`src/rtl/mc_controller_if.sv`:
```
// Control bundle between the multicycle ARM controller and its shared datapath.
// master = controller side, slave = datapath side.
interface mc_controller_if;
  logic [31:12] Instr;
  logic [3:0]   ALUFlags;
  logic         PCWrite;
  logic         AdrSrc;
  logic         MemWrite;
  logic         IRWrite;
  logic         RegWrite;
  logic [1:0]   RegSrc;
  logic [1:0]   ImmSrc;
  logic [1:0]   ALUSrcA;
  logic [1:0]   ALUSrcB;
  logic [1:0]   ResultSrc;
  logic [2:0]   ALUControl;
  logic [3:0]   State;
  logic         InstrDone;

  modport master (
    input  Instr, ALUFlags,
    output PCWrite, AdrSrc, MemWrite, IRWrite, RegWrite, RegSrc, ImmSrc,
           ALUSrcA, ALUSrcB, ResultSrc, ALUControl, State, InstrDone
  );

  modport slave (
    output Instr, ALUFlags,
    input  PCWrite, AdrSrc, MemWrite, IRWrite, RegWrite, RegSrc, ImmSrc,
           ALUSrcA, ALUSrcB, ResultSrc, ALUControl, State, InstrDone
  );
endinterface

```
`src/rtl/mc_controller.sv`:
```
// Multicycle ARM control unit: FSM with fetch/memory wait states, registered condition check.
// Optional feature: define MC_CTRL_SLT_EN to decode Funct[4:1]=1011 as SLT.
module mc_controller #(
  parameter int FETCH_WAIT = 0,
  parameter int MEM_WAIT   = 0
) (
  input logic            clk,
  input logic            reset,
  mc_controller_if.master bus
);
  localparam logic [3:0] S_FETCH  = 4'd0;
  localparam logic [3:0] S_DECODE = 4'd1;
  localparam logic [3:0] S_MEMADR = 4'd2;
  localparam logic [3:0] S_MEMRD  = 4'd3;
  localparam logic [3:0] S_MEMWB  = 4'd4;
  localparam logic [3:0] S_MEMWR  = 4'd5;
  localparam logic [3:0] S_EXECR  = 4'd6;
  localparam logic [3:0] S_EXECI  = 4'd7;
  localparam logic [3:0] S_ALUWB  = 4'd8;
  localparam logic [3:0] S_BRANCH = 4'd9;
  localparam logic [3:0] FW = 4'(FETCH_WAIT);
  localparam logic [3:0] MW = 4'(MEM_WAIT);

  logic [1:0] op;
  logic [5:0] funct;
  logic [3:0] rd, cond;
  assign op    = bus.Instr[27:26];
  assign funct = bus.Instr[25:20];
  assign rd    = bus.Instr[15:12];
  assign cond  = bus.Instr[31:28];

  logic unused_rn;
  assign unused_rn = ^bus.Instr[19:16];

  logic [3:0] state, state_nxt, cnt, cnt_lim, flags;
  logic       last, cond_ex_p0, cond_ex_p1;
  logic       adr_src, alu_op, next_pc, ir_write, regw, memw, branch, done;
  logic [1:0] src_a, src_b, res_src, flag_w;
  logic [2:0] alu_ctl;
  logic       no_write, is_arith, is_slt;

  always_comb begin
    case (state)
      S_FETCH:         cnt_lim = FW;
      S_MEMRD, S_MEMWR: cnt_lim = MW;
      default:         cnt_lim = 4'd0;
    endcase
  end
  assign last = (cnt == cnt_lim);

  always_comb begin
    state_nxt = state;
    case (state)
      S_FETCH:  if (last) state_nxt = S_DECODE;
      S_DECODE: begin
        case (op)
          2'b01:   state_nxt = S_MEMADR;
          2'b00:   state_nxt = funct[5] ? S_EXECI : S_EXECR;
          2'b10:   state_nxt = S_BRANCH;
          default: state_nxt = S_FETCH;
        endcase
      end
      S_MEMADR: state_nxt = funct[0] ? S_MEMRD : S_MEMWR;
      S_MEMRD:  if (last) state_nxt = S_MEMWB;
      S_MEMWR:  if (last) state_nxt = S_FETCH;
      S_EXECR, S_EXECI: state_nxt = S_ALUWB;
      default:  state_nxt = S_FETCH;
    endcase
  end

  // Condition evaluation against the architectural flags {N,Z,C,V}
  always_comb begin
    case (cond)
      4'b0000: cond_ex_p0 = flags[2];
      4'b0001: cond_ex_p0 = ~flags[2];
      4'b0010: cond_ex_p0 = flags[1];
      4'b0011: cond_ex_p0 = ~flags[1];
      4'b0100: cond_ex_p0 = flags[3];
      4'b0101: cond_ex_p0 = ~flags[3];
      4'b0110: cond_ex_p0 = flags[0];
      4'b0111: cond_ex_p0 = ~flags[0];
      4'b1000: cond_ex_p0 = flags[1] & ~flags[2];
      4'b1001: cond_ex_p0 = ~flags[1] | flags[2];
      4'b1010: cond_ex_p0 = (flags[3] == flags[0]);
      4'b1011: cond_ex_p0 = (flags[3] != flags[0]);
      4'b1100: cond_ex_p0 = ~flags[2] & (flags[3] == flags[0]);
      4'b1101: cond_ex_p0 = flags[2] | (flags[3] != flags[0]);
      4'b1110: cond_ex_p0 = 1'b1;
      default: cond_ex_p0 = 1'b0;
    endcase
  end

  // Data-processing decode; NoWrite must stay valid through ALUWB, so it is not gated by ALUOp
  always_comb begin
    alu_ctl  = 3'b000;
    no_write = 1'b0;
    is_arith = 1'b0;
    is_slt   = 1'b0;
    if (op == 2'b00) begin
      case (funct[4:1])
        4'b0100: is_arith = 1'b1;
        4'b0010: begin alu_ctl = 3'b001; is_arith = 1'b1; end
        4'b0000: alu_ctl = 3'b010;
        4'b1100: alu_ctl = 3'b011;
        4'b1010: begin alu_ctl = 3'b001; is_arith = 1'b1; no_write = 1'b1; end
        4'b1011: begin
          is_slt = 1'b1;
`ifdef MC_CTRL_SLT_EN
          alu_ctl = 3'b100;
`else
          no_write = 1'b1;
`endif
        end
        default: no_write = 1'b1;
      endcase
    end
  end
  assign flag_w[1] = alu_op & funct[0] & ~is_slt;
  assign flag_w[0] = alu_op & funct[0] & is_arith;

  always_comb begin
    adr_src  = 1'b0;
    src_a    = 2'b00;
    src_b    = 2'b00;
    res_src  = 2'b00;
    alu_op   = 1'b0;
    next_pc  = 1'b0;
    ir_write = 1'b0;
    regw     = 1'b0;
    memw     = 1'b0;
    branch   = 1'b0;
    done     = 1'b0;
    case (state)
      S_FETCH:  begin src_a = 2'b01; src_b = 2'b10; res_src = 2'b10;
                      ir_write = last; next_pc = last; end
      S_DECODE: begin src_a = 2'b01; src_b = 2'b10; res_src = 2'b10;
                      done = (op == 2'b11); end
      S_MEMADR: src_b = 2'b01;
      S_MEMRD:  adr_src = 1'b1;
      S_MEMWB:  begin res_src = 2'b01; regw = 1'b1; done = 1'b1; end
      S_MEMWR:  begin adr_src = 1'b1; memw = last; done = last; end
      S_EXECR:  alu_op = 1'b1;
      S_EXECI:  begin src_b = 2'b01; alu_op = 1'b1; end
      S_ALUWB:  begin regw = 1'b1; done = 1'b1; end
      S_BRANCH: begin src_a = 2'b10; src_b = 2'b01; res_src = 2'b10;
                      branch = 1'b1; done = 1'b1; end
      default:  ;
    endcase
  end

  // State, wait counter, flags and registered condition
  always_ff @(posedge clk or posedge reset) begin
    if (reset) begin
      state      <= S_FETCH;
      cnt        <= 4'd0;
      flags      <= 4'd0;
      cond_ex_p1 <= 1'b0;
    end else begin
      state      <= state_nxt;
      cond_ex_p1 <= cond_ex_p0;
      if (state_nxt != state) cnt <= 4'd0;
      else if (!last)         cnt <= cnt + 4'd1;
      if (cond_ex_p0) begin
        if (flag_w[1]) flags[3:2] <= bus.ALUFlags[3:2];
        if (flag_w[0]) flags[1:0] <= bus.ALUFlags[1:0];
      end
    end
  end

  logic rd_pc;
  assign rd_pc = (rd == 4'hF);

  assign bus.PCWrite    = ~reset & (next_pc |
                          ((branch | (regw & rd_pc & ~no_write)) & cond_ex_p1));
  assign bus.RegWrite   = ~reset & regw & cond_ex_p1 & ~no_write & ~rd_pc;
  assign bus.MemWrite   = ~reset & memw & cond_ex_p1;
  assign bus.IRWrite    = ~reset & ir_write;
  assign bus.InstrDone  = ~reset & done;
  assign bus.AdrSrc     = adr_src;
  assign bus.RegSrc     = {op == 2'b01, op == 2'b10};
  assign bus.ImmSrc     = op;
  assign bus.ALUSrcA    = src_a;
  assign bus.ALUSrcB    = src_b;
  assign bus.ResultSrc  = res_src;
  assign bus.ALUControl = alu_op ? alu_ctl : 3'b000;
  assign bus.State      = state;
endmodule
```
`src/flat_wrapper.sv`:
```
// flat-port wrapper written by rule: the top's interface ports become plain ports
module mc_controller_flat 
#(
  parameter int FETCH_WAIT = 0,
  parameter int MEM_WAIT   = 0
)
  (clk, reset, bus_Instr, bus_ALUFlags, bus_PCWrite, bus_AdrSrc, bus_MemWrite, bus_IRWrite, bus_RegWrite, bus_RegSrc, bus_ImmSrc, bus_ALUSrcA, bus_ALUSrcB, bus_ResultSrc, bus_ALUControl, bus_State, bus_InstrDone);
  mc_controller_if bus_i ();
  input logic clk;
  input logic reset;
  input wire logic [$bits(bus_i.Instr)-1:0] bus_Instr;
  input wire logic [$bits(bus_i.ALUFlags)-1:0] bus_ALUFlags;
  output wire logic [$bits(bus_i.PCWrite)-1:0] bus_PCWrite;
  output wire logic [$bits(bus_i.AdrSrc)-1:0] bus_AdrSrc;
  output wire logic [$bits(bus_i.MemWrite)-1:0] bus_MemWrite;
  output wire logic [$bits(bus_i.IRWrite)-1:0] bus_IRWrite;
  output wire logic [$bits(bus_i.RegWrite)-1:0] bus_RegWrite;
  output wire logic [$bits(bus_i.RegSrc)-1:0] bus_RegSrc;
  output wire logic [$bits(bus_i.ImmSrc)-1:0] bus_ImmSrc;
  output wire logic [$bits(bus_i.ALUSrcA)-1:0] bus_ALUSrcA;
  output wire logic [$bits(bus_i.ALUSrcB)-1:0] bus_ALUSrcB;
  output wire logic [$bits(bus_i.ResultSrc)-1:0] bus_ResultSrc;
  output wire logic [$bits(bus_i.ALUControl)-1:0] bus_ALUControl;
  output wire logic [$bits(bus_i.State)-1:0] bus_State;
  output wire logic [$bits(bus_i.InstrDone)-1:0] bus_InstrDone;
  assign bus_i.Instr = bus_Instr;
  assign bus_i.ALUFlags = bus_ALUFlags;
  assign bus_PCWrite = bus_i.PCWrite;
  assign bus_AdrSrc = bus_i.AdrSrc;
  assign bus_MemWrite = bus_i.MemWrite;
  assign bus_IRWrite = bus_i.IRWrite;
  assign bus_RegWrite = bus_i.RegWrite;
  assign bus_RegSrc = bus_i.RegSrc;
  assign bus_ImmSrc = bus_i.ImmSrc;
  assign bus_ALUSrcA = bus_i.ALUSrcA;
  assign bus_ALUSrcB = bus_i.ALUSrcB;
  assign bus_ResultSrc = bus_i.ResultSrc;
  assign bus_ALUControl = bus_i.ALUControl;
  assign bus_State = bus_i.State;
  assign bus_InstrDone = bus_i.InstrDone;
  mc_controller #(.FETCH_WAIT(FETCH_WAIT), .MEM_WAIT(MEM_WAIT)) u_core (.clk(clk), .reset(reset), .bus(bus_i));
endmodule
```
`config.mk`:
```
export PLATFORM = ihp-sg13g2
export DESIGN_NAME = mc_controller_flat
export DESIGN_NICKNAME = d
export VERILOG_FILES = /design/src/rtl/mc_controller_if.sv /design/src/rtl/mc_controller.sv /design/src/flat_wrapper.sv
export SDC_FILE = /design/constraint.sdc
export NUM_CORES = 1
export LEC_CHECK = 0
export BUFFER_PORTS_ARGS = -buffer_cell sg13g2_buf_2
export CORE_MARGIN = 25
export CORE_UTILIZATION = 29
export DETAILED_ROUTE_END_ITERATION = 6
export SLEW_MARGIN = 20
export SYNTH_ARGS = -nofsm -noshare
export SYNTH_HDL_FRONTEND = slang
export SYNTH_SLANG_ARGS = --single-unit
```
`constraint.sdc`:
```
create_clock -name clk -period 2.76 [get_ports clk]
set_input_delay 0.414 -clock clk [delete_from_list [all_inputs] [get_ports clk]]
set_output_delay 0.414 -clock clk [all_outputs]
set_load 0.01 [all_outputs]
```
==> metrics.md, run 1 <==
| Metric | Value |
|---|---|
| DRC errors left | 0 |
| DR top layer | Metal4 |
| Hold WC Path Type | flip-flop to flip-flop |
| Final setup margin | 1.12 ns |
| Mapped Nets | 196 |
| Power density over cell area | 358 nW/µm² |
| Flop pwr share | 39.1% |
| RSZ-0062 raised after global routing | no |
| Rows | 22 |
| Clock skew | 0.000414 ns |
| Max_slew headroom | 85.6% |
| Sequential area share after synthesis | 30.0% |
| Final #Nets | 245 |
| Post-synth top area share | 30.0% |
| Port bufs | 43 |
| Drt total wl | 5.26 mm |
| Cts repair resizes | 0 |
| P_sw | 0.353 mW |
| Area leader, netlist | dfrbpq_1 |
| Maxcap violations | 0 |
| WP data required | 2.35 ns |
| Ys Warns | 1 |
| Wire per inst | 24.1 µm |
| Number of nets with antenna violations after routing | 0 |
| Chip Width | 136 µm |
| Vias | 1292 |
| Clock Latency Late Sink | 0.17 ns |
| Final min period | 1.64 ns |
| P_int | 0.563 mW |
| Initial DRC Count | 78 |
| LEAKAGE | 285 nW |
| First-pass detailed-route iteration total | 4 |
| H-tree depth | 1 |
| Vias in the first global route | 1328 |
| Ranking of synthesized cells by area | dfrbpq_1 30%, nor2_1 6.8%, nor3_1 5.5%, o21ai_1 5.1%, nand2_1 4.8% |
| CP Capture Type | primary output |
| Pin count of the biggest net entering global routing | 9 |
| Final period utilization | 59.5% |
| Drt via density | 5.93 |
| Ys flop type | dfrbpq_1 |
| Worst endpoint data arrival time | 1.23 ns |
| Outcome | completed |
| First-pass GRT wire length | 8.27 mm |
| Gpl congestion | 0.531 |
| Crit Path Category | flip-flop to primary output |
| Clock root buffer | buf_4 |
| IO Pins | 49 |
| Worst slew pin tran | 0.361 ns |
| Mapped Area | 2130 µm² |
| Peak VDD IR | 7.00 mV |
| Pins over their fanout limit | 0 |
| Critical-path maximum fanout | 7 |
| Cells after synthesis | 170 |
| Die H | 136 µm |
| GRT Overall Usage | 3.97% |
| Global route overflow | 0 |
| Core ar. | 7070 µm² |
| Metal4 WL | 78 µm |
| Metal3 wire length | 2.51 mm |
| Most common cell after layout, fill and taps aside | buf_2 |
| Metal2 WL | 2.67 mm |
| Initial antenna violation count | 0 |
| Comb power frac | 52.2% |
| Mean Syn Cell Area | 12.5 µm² |
| Commonest non-fill, non-tap cells in the layout | 43 x buf_2, 20 x nor2_1, 14 x nand2_1, 13 x nor3_1, 13 x dfrbpq_1 |
| Number of diodes | 0 |
| CP startpoint kind | flip-flop |
| Post-CTS Setup Repair Bufs | 0 |
| Clock Path Buffers | 2 |
| Max-slew violations | 0 |
| Synth unique cells | 29 |
| Dpl ws | 1.12 ns |
| Initial core utilization | 30.1% |
| # fillers | 495 |
| Die area | 18400 µm² |
| Tapcells | 0 |
| Clock-pin slew on the worst setup and hold paths | 0.05 ns |
| Cts hold-fix bufs | 0 |
| Hold Violations, Final | 0 |
| Area growth, synth to finish | 20.5% |
| Post-DP HPWL | 4.33 mm |
| Setup TNS after final layout | 0 ns |
| CTS tree | built |
| Yosys reg bits | 13 |
| Max Fclk | 609 MHz |
| Clock network power share | 8.7% |
| Final Setup Violations | 0 |
| Share of cells above drive strength 1 | 23.4% |
| Switching Fraction | 38.6% |
| Clock Sinks | 13 |
| Total CTS buffers | 3 |
synthesized netlist by cell type (2+ instances only):
master	n
mux2_1	3
nor2b_1	9
or2_1	4
nor4_1	2
nor2_1	20
dfrbpq_1	13
nand4_1	7
xor2_1	4
a22oi_1	3
mux2_2	2
a21oi_1	9
nand3_1	8
inv_1	10
nor3_1	13
o21ai_1	12
nand2b_1	11
xnor2_1	4
buf_2	2
or4_2	2
or4_1	3
buf_1	8
nand2_1	14
layer usage:
layer,global-route usage (%),up-vias
Metal1,-,691
Metal2,9.62,583
Metal3,6.57,18
Metal4,0,0
Metal5,0,-
cell families (layout without fill, tap and decap cells):
kind of cell | after synthesis | count (layout) | share of synthesized area [%]
buf+inv | 21 | 69 | 6.83
mux | 5 | 5 | 4.44
xor+xnor | 8 | 8 | 5.46
other cells | 1 | 1 | 0.341
simple gates | 96 | 96 | 41.2
compound gates | 26 | 26 | 11.8
flops | 13 | 13 | 30.0
cell type report:
| cell class | count | area (µm²) | share of cell area [%] |
|---|---|---|---|
| multi-input cells | 135 | 1340 | 52.2 |
| flip-flops and latches | 13 | 637 | 24.9 |
| repair buffers | 55 | 477 | 18.6 |
| inverters | 10 | 54.4 | 2.12 |
| clock buffers | 3 | 43.5 | 1.70 |
| tie cells | 1 | 7.26 | 0.283 |
| clock inverters | 1 | 5.44 | 0.212 |
power by group through the flow:
stage / clock network [mW] / logic, mW / registers, mW
finish: 0.0796 / 0.478 / 0.359
global placement: 0 / 0.475 / 0.362
floorplan: 0 / 0.317 / 0.354
global route: 0.0853 / 0.540 / 0.364
CTS: 0.0806 / 0.480 / 0.358
detailed placement: 0 / 0.477 / 0.361
final timing paths:
check,slack [ns],cells past startpoint,to,from
worst max-delay path,1.12,6,bus_InstrDone,u_core.cnt[0]$_DFF_PP0_
worst min-delay path,0.35,1,u_core.cnt[0]$_DFF_PP0_,u_core.cnt[0]$_DFF_PP0_
worst max register to register,1.26,8,u_core.cnt[2]$_DFF_PP0_,u_core.bus.State[1]$_DFF_PP0_
worst min register to register,0.35,1,u_core.cnt[0]$_DFF_PP0_,u_core.cnt[0]$_DFF_PP0_
max in group asynchronous,1.79,4,u_core.bus.State[1]$_DFF_PP0_,reset
min in group asynchronous,0.70,3,u_core.bus.State[3]$_DFF_PP0_,reset
through the flow:
step	utilization [%]	instances	hold slack [ns]	total power [mW]	area, µm²
floorplan	-	170	0.303	0.671	2130
global placement	35.6	214	0.329	0.837	2510
detailed placement	35.6	214	0.335	0.838	2510
CTS	36.3	218	0.349	0.918	2560
global route	36.3	218	0.375	0.990	2560
finish	36.3	218	0.348	0.916	2560
registers in the layout (all words and copies together) (netlist names):
name / count
u_core.flags: 4
u_core.cond_ex_p1: 1
u_core.cnt: 4
u_core.bus.State: 4
critical path, stage by stage, from the launching register on:
cell and delay, ns:
dfrbpq_1 0.24, nor4_2 0.36, nor2_1 0.13, nor2_1 0.08, a21oi_1 0.04, nor3_1 0.09, buf_2 0.11
(Power assumes the default switching activity.)
==> run 2, diff against run 1 <==
--- a/config.mk
+++ b/config.mk
@@ -5,6 +5,7 @@
 export SDC_FILE = /design/constraint.sdc
 export NUM_CORES = 1
 export LEC_CHECK = 0
+export ABC_AREA = 1
 export BUFFER_PORTS_ARGS = -buffer_cell sg13g2_buf_2
 export CORE_MARGIN = 25
 export CORE_UTILIZATION = 29
==> constraint.sdc (replaced) <==
create_clock -name clk -period 1.4 [get_ports clk]
set_input_delay 0.21 -clock clk [delete_from_list [all_inputs] [get_ports clk]]
set_output_delay 0.21 -clock clk [all_outputs]
set_load 0.01 [all_outputs]
==> run 2 against run 1 <==
Compared with the run above: clock-buffer cell count unchanged; power is 73% higher; sequential power rose by 99%; utilization is 1.2 points higher; final cell count rose by 4.6%; register-to-register slack worse by 1.1 ns; critical endpoint is now bus_ALUControl[1]; largest power group unchanged; highest routed layer unchanged.
==> metrics.md, run 2 <==
| Metric | Value |
|---|---|
| IO Pins | 49 |
| Ys flop type | dfrbpq_1 |
| Die area | 17600 µm² |
| Commonest non-fill, non-tap cells in the layout | 46 x nand2_1, 44 x buf_2, 31 x inv_1, 18 x nand3_1, 14 x nor2_1 |
| Maxcap violations | 0 |
| Drt via density | 5.16 |
| Worst hold endpoint | u_core.flags[2]$_DFFE_PP0P_ |
| Clock Sinks | 13 |
| H-tree depth | 1 |
| Clock Path Buffers | 2 |
| Cts hold-fix bufs | 0 |
| Vias | 1177 |
| Core ar. | 6520 µm² |
| CP Capture Type | primary output |
| GRT Overall Usage | 3.73% |
| Worst endpoint data arrival time | 1.07 ns |
| Mean Syn Cell Area | 11.1 µm² |
| Rows | 21 |
| Share of cells above drive strength 1 | 26.8% |
| Max-slew violations | 0 |
| Reg2reg end | u_core.cnt[0]$_DFF_PP0_ |
| Global route overflow | 0 |
| Port bufs | 43 |
| Peak VDD IR | 21.2 mV |
| Area growth, synth to finish | 23.0% |
| Synth cell count leaders | 46 x nand2_1, 30 x inv_1, 18 x nand3_1, 14 x nor2_1, 13 x dfrbpq_1 |
| Clock Latency Late Sink | 0.17 ns |
| Drt total wl | 4.81 mm |
| Worst reg2reg startpoint | u_core.bus.State[0]$_DFF_PP0_ |
| Power density over cell area | 650 nW/µm² |
| Clock-pin slew on the worst setup and hold paths | 0.05 ns |
| Gpl congestion | 0.492 |
| Design Power | 1.59 mW |
| Final period utilization | 91.3% |
| Initial DRC Count | 46 |
| LEAKAGE | 258 nW |
| Total CTS buffers | 3 |
| Crit Path Category | flip-flop to primary output |
| Mapped Nets | 205 |
| Max Fclk | 782 MHz |
| Clock skew | 0.000168 ns |
| CTS tree | built |
| Hold Path Origin | bus_ALUFlags[2] |
| Post-synth top area share | 32.1% |
| Clock root buffer | buf_4 |
| Smallest hold slack | 0.212 ns |
| Max_slew headroom | 90.9% |
| Core Util, Final | 37.5% |
| Chip Width | 133 µm |
| Yosys reg bits | 13 |
| WP data required | 1.19 ns |
| Tapcells | 0 |
| Worst r2r path cells | 10 |
| Pins over their fanout limit | 0 |
| Die H | 133 µm |
| First-pass detailed-route iteration total | 4 |
| Hold WC Path Type | primary input to flip-flop |
| DRC errors left | 0 |
| Hold Violations, Final | 0 |
| Number of diodes | 0 |
| Most common cell after layout, fill and taps aside | nand2_1 |
| Critical-path maximum fanout | 5 |
| Initial antenna violation count | 0 |
| Metal2 WL | 2.87 mm |
| Outcome | completed |
| Synth unique cells | 25 |
| Count leader, synth | nand2_1 |
| Pin count of the biggest net entering global routing | 9 |
| Ys Warns | 1 |
| Hold path depth | 3 |
| Final Cell Area | 2440 µm² |
| Metal4 WL | 26 µm |
| Final Setup Violations | 0 |
| Initial core utilization | 30.5% |
| Area leader, netlist | dfrbpq_1 |
| Worst slew pin tran | 0.228 ns |
| Wire per inst | 21.1 µm |
| First-pass GRT wire length | 7.50 mm |
| Metal3 wire length | 1.92 mm |
| Vias in the first global route | 1236 |
| Ranking of synthesized cells by area | dfrbpq_1 32%, nand2_1 17%, inv_1 8.2%, nand3_1 8.2%, nor2_1 5.1% |
| Number of nets with antenna violations after routing | 0 |
| Final min period | 1.28 ns |
| Mapped Area | 1990 µm² |
| Post-DP HPWL | 4.10 mm |
| Setup TNS after final layout | 0 ns |
| Cells after synthesis | 179 |
| CP startpoint kind | flip-flop |
| Setup slack, reg-to-reg | 0.18 ns |
| Final #Nets | 255 |
| Sequential area share after synthesis | 32.1% |
| RSZ-0062 raised after global routing | no |
| Area after DPL | 2380 µm² |
==> run 2: cell count changes in the layout (fill, tap and decap cells not counted), sizes merged, moves of 5 or more <==
cell and change:
o21ai -8, buf -6, inv +23, mux2 -5, nand2b -8, nor2b -6
or4 -5, nand2 +34, nand3 +10
==> run 2: cell type report <==
class / count / area, µm²
Fill cell: 460 / 4070
Multi-Input combinational cell: 128 / 1120
Sequential cell: 13 / 639
Timing Repair Buffer: 49 / 435
Inverter: 33 / 189
Clock buffer: 3 / 43.5
Tie cell: 1 / 7.26
Clock inverter: 1 / 5.44
==> run 2: through the flow <==
step,setup WS [ns],cells
floorplan,0.320,179
global placement,0.222,223
detailed placement,0.209,223
CTS,0.0493,227
global route,0.00960,228
finish,0.121,228
==> run 2: per-layer routing <==
metal   up-vias  track usage (%)  part of all wire [%]
Metal1      672                -                     -
Metal2      496             10.2                    60
Metal3        9             5.28                    40
Metal4        0                0                  0.54
Metal5        -                0                     0
==> run 2: worst max-delay path by stage <==
stage / startpoint / to / slack (ns) / cells after the start
6_report: u_core.bus.State[2]$_DFF_PP0_ / bus_ALUControl[1] / 0.12 / 7
5_1_grt: u_core.bus.State[2]$_DFF_PP0_ / bus_PCWrite / 0.01 / 7
4_1_cts: u_core.cnt[1]$_DFF_PP0_ / bus_PCWrite / 0.05 / 8
3_5_place_dp: u_core.bus.State[3]$_DFF_PP0_ / u_core.cnt[0]$_DFF_PP0_ / 0.21 / 7
3_3_place_gp: bus_Instr[17] / u_core.flags[1]$_DFFE_PP0P_ / 0.22 / 13
2_1_floorplan: u_core.bus.State[0]$_DFF_PP0_ / u_core.cnt[0]$_DFF_PP0_ / 0.32 / 10
==> run 2: report_power, final <==
group	internal, mW	total, mW	switching (mW)
Sequential	0.632	0.714	0.0821
Clock	0.0812	0.158	0.0768
Combinational	0.297	0.716	0.418
Total	1.01	1.59	0.577
==> run 2: cells by family after synthesis <==
family                    synth area share [%]
other                                    0.365
AOI/OAI and AO/OA                         5.94
and+or+nand+nor                           47.8
DFF                                       32.1
xor gates and xnor gates                  2.92
buffers and inverters                     11.0
==> run 2: what timing repair did <==
action	CTS	global route
gates resized for setup	0	2
hold endpoints to repair	0	0
setup endpoints to repair	0	1
setup buffers	0	2
==> run 2: worst max-delay path, stage by stage (launching register included) <==
cell      delay [ns]
dfrbpq_1        0.25
inv_1           0.06
nor2_2          0.07
inv_1           0.06
nor2_1          0.10
nand2_1         0.13
nor3_1          0.11
buf_2           0.11
==> run 3, diff against run 2 <==
--- a/config.mk
+++ b/config.mk
@@ -8,8 +8,9 @@
 export ABC_AREA = 1
 export BUFFER_PORTS_ARGS = -buffer_cell sg13g2_buf_2
 export CORE_MARGIN = 25
-export CORE_UTILIZATION = 29
+export CORE_UTILIZATION = 46
 export DETAILED_ROUTE_END_ITERATION = 6
+export PLACE_DENSITY = 0.78
 export SLEW_MARGIN = 20
 export SYNTH_ARGS = -nofsm -noshare
 export SYNTH_HDL_FRONTEND = slang
==> run 3 against run 2 <==
Compared with the run above: utilization up 21 points; clock skew barely moved; cell area unchanged; flip-flop and latch count unchanged; final cell count up 0.88%; non-clock buffer count rose by 2; clock power shrank 28%; setup slack got worse by 0.018 ns; fmax fell by 1.4%; largest cell class unchanged; highest routed layer unchanged.
==> metrics.md, run 3 (synthesis gave the netlist of run 2 again) <==
| Metric | Value |
|---|---|
| Outcome | completed |
| Worst endpoint data arrival time | 1.09 ns |
| Initial core utilization | 47.4% |
| Max_slew headroom | 91.5% |
| Placed cell count | 222 |
| Rows | 17 |
| Die area | 13400 µm² |
| H-tree depth | 1 |
| Clock Sinks | 13 |
| Worst slew pin tran | 0.214 ns |
| Clock Latency Late Sink | 0.16 ns |
| Port bufs | 43 |
| First-pass detailed-route iteration total | 4 |
| Final #Nets | 257 |
| Hold Violations, Final | 0 |
| Final period utilization | 92.6% |
| Smallest hold slack | 0.221 ns |
| Critical-path maximum fanout | 5 |
| Final Setup Violations | 0 |
| WP data required | 1.19 ns |
| Non-filler cells, final | 230 |
| Max Fclk | 771 MHz |
| Share of cells above drive strength 1 | 27.0% |
| Number of diodes | 0 |
| Number of nets with antenna violations after routing | 0 |
| DRC errors left | 0 |
| Core ar. | 4190 µm² |
| Clock Path Buffers | 2 |
| GRT Overall Usage | 4.54% |
| Pin count of the biggest net entering global routing | 9 |
| Worst r2r path cells | 7 |
| Hold WC Path Type | primary input to flip-flop |
| Clock skew | 0.000274 ns |
| Worst reg2reg startpoint | u_core.bus.State[2]$_DFF_PP0_ |
| Clock root buffer | buf_2 |
| IO Pins | 49 |
| Busiest grt layer | Metal2 |
| Power density over cell area | 641 nW/µm² |
| Global route overflow | 0 |
| Clock-pin slew on the worst setup and hold paths | 0.07 ns |
| Max-slew violations | 0 |
| Die H | 116 µm |
| Worst hold endpoint | u_core.flags[1]$_DFFE_PP0P_ |
| Peak VDD IR | 8.36 mV |
| Vias | 1194 |
| GRT Metal3 Usage | 7.83% |
| Design Power | 1.57 mW |
| Metal4 Track Usage GR | 0% |
| Total CTS buffers | 3 |
| CP Capture Type | primary output |
| Chip Width | 116 µm |
| Most common cell after layout, fill and taps aside | buf_2 |
| Setup TNS after final layout | 0 ns |
| Initial antenna violation count | 0 |
| Area growth, synth to finish | 23.0% |
| Commonest non-fill, non-tap cells in the layout | 47 x buf_2, 46 x nand2_1, 31 x inv_1, 18 x nand3_1, 14 x nor2_1 |
| LEAKAGE | 114 nW |
| CTS tree | built |
| First-pass GRT wire length | 7.03 mm |
| Area of the multi-input gates | 1120 µm² |
| Wire per inst | 19.4 µm |
| Core Util, Final | 58.3% |
| Final min period | 1.30 ns |
| Crit Path Category | flip-flop to primary output |
| Tapcells | 0 |
| Grt Metal2 use | 10.6% |
| CP startpoint kind | flip-flop |
| Drt total wl | 4.47 mm |
| Hold path depth | 3 |
| Hold Path Origin | bus_ALUFlags[1] |
| Post-DP HPWL | 3.89 mm |
| # fillers | 271 |
| Initial DRC Count | 67 |
| Maxcap violations | 0 |
| Vias in the first global route | 1187 |
| Drt via density | 5.19 |
| Reg2reg end | u_core.cnt[1]$_DFF_PP0_ |
| Setup slack, reg-to-reg | 0.20 ns |
| Pins over their fanout limit | 0 |
| Register area | 640 µm² |
| Gpl congestion | 0.554 |
run 3: layout make-up:
cell class / instances / share of cell area, %
inverters: 33 / 7.72
clock inverters: 1 / 0.223
repair buffers: 51 / 18.4
clock buffers: 3 / 1.11
tie cells: 1 / 0.297
flip-flops and latches: 13 / 26.2
multi-input cells: 128 / 46.0
run 3: through the flow:
step           worst slack, ns  area (µm²)
2_1_floorplan            0.320        1990
3_3_place_gp             0.242        2380
3_5_place_dp             0.217        2380
4_1_cts                 0.0651        2410
5_1_grt               -0.00153        2440
6_report                 0.103        2440
run 3: how the worst max path moves through the flow:
stage,cells past startpoint,start,endpoint,slack [ns]
floorplan,10,u_core.bus.State[0]$_DFF_PP0_,u_core.cnt[0]$_DFF_PP0_,0.32
global placement,10,u_core.bus.State[0]$_DFF_PP0_,u_core.cnt[3]$_DFF_PP0_,0.24
detailed placement,10,u_core.bus.State[0]$_DFF_PP0_,u_core.cnt[1]$_DFF_PP0_,0.22
CTS,8,u_core.bus.State[0]$_DFF_PP0_,bus_PCWrite,0.07
global route,8,u_core.cnt[1]$_DFF_PP0_,bus_PCWrite,-0.002
finish,7,u_core.bus.State[2]$_DFF_PP0_,bus_PCWrite,0.10
run 3: power breakdown:
| part | total (mW) | switching (mW) | internal [mW] |
|---|---|---|---|
| combinational | 0.749 | 0.438 | 0.311 |
| sequential | 0.704 | 0.0724 | 0.632 |
| clock | 0.113 | 0.0675 | 0.0451 |
run 3: per-layer routing:
layer | share of wire [%] | wire length [µm] | up-vias
Metal2 | 48 | 2140 | 496
Metal4 | 2.1 | 93 | 0
Metal1 | - | - | 678
Metal5 | 0 | 0 | -
Metal3 | 50 | 2240 | 20
run 3: timing repair:
item                                   CTS  global route
setup endpoints to repair                0             1
hold buffers                             0             0
endpoints found under the hold margin    0             0
setup buffers                            0             4
resized for setup                        0             3
run 3: worst max-delay path: stages (launching register included):
cell	delay (ns)
dfrbpq_1	0.25
nor2_2	0.11
inv_1	0.11
nor3_2	0.14
and2_1	0.12
a21oi_1	0.04
o21ai_1	0.05
buf_2	0.11
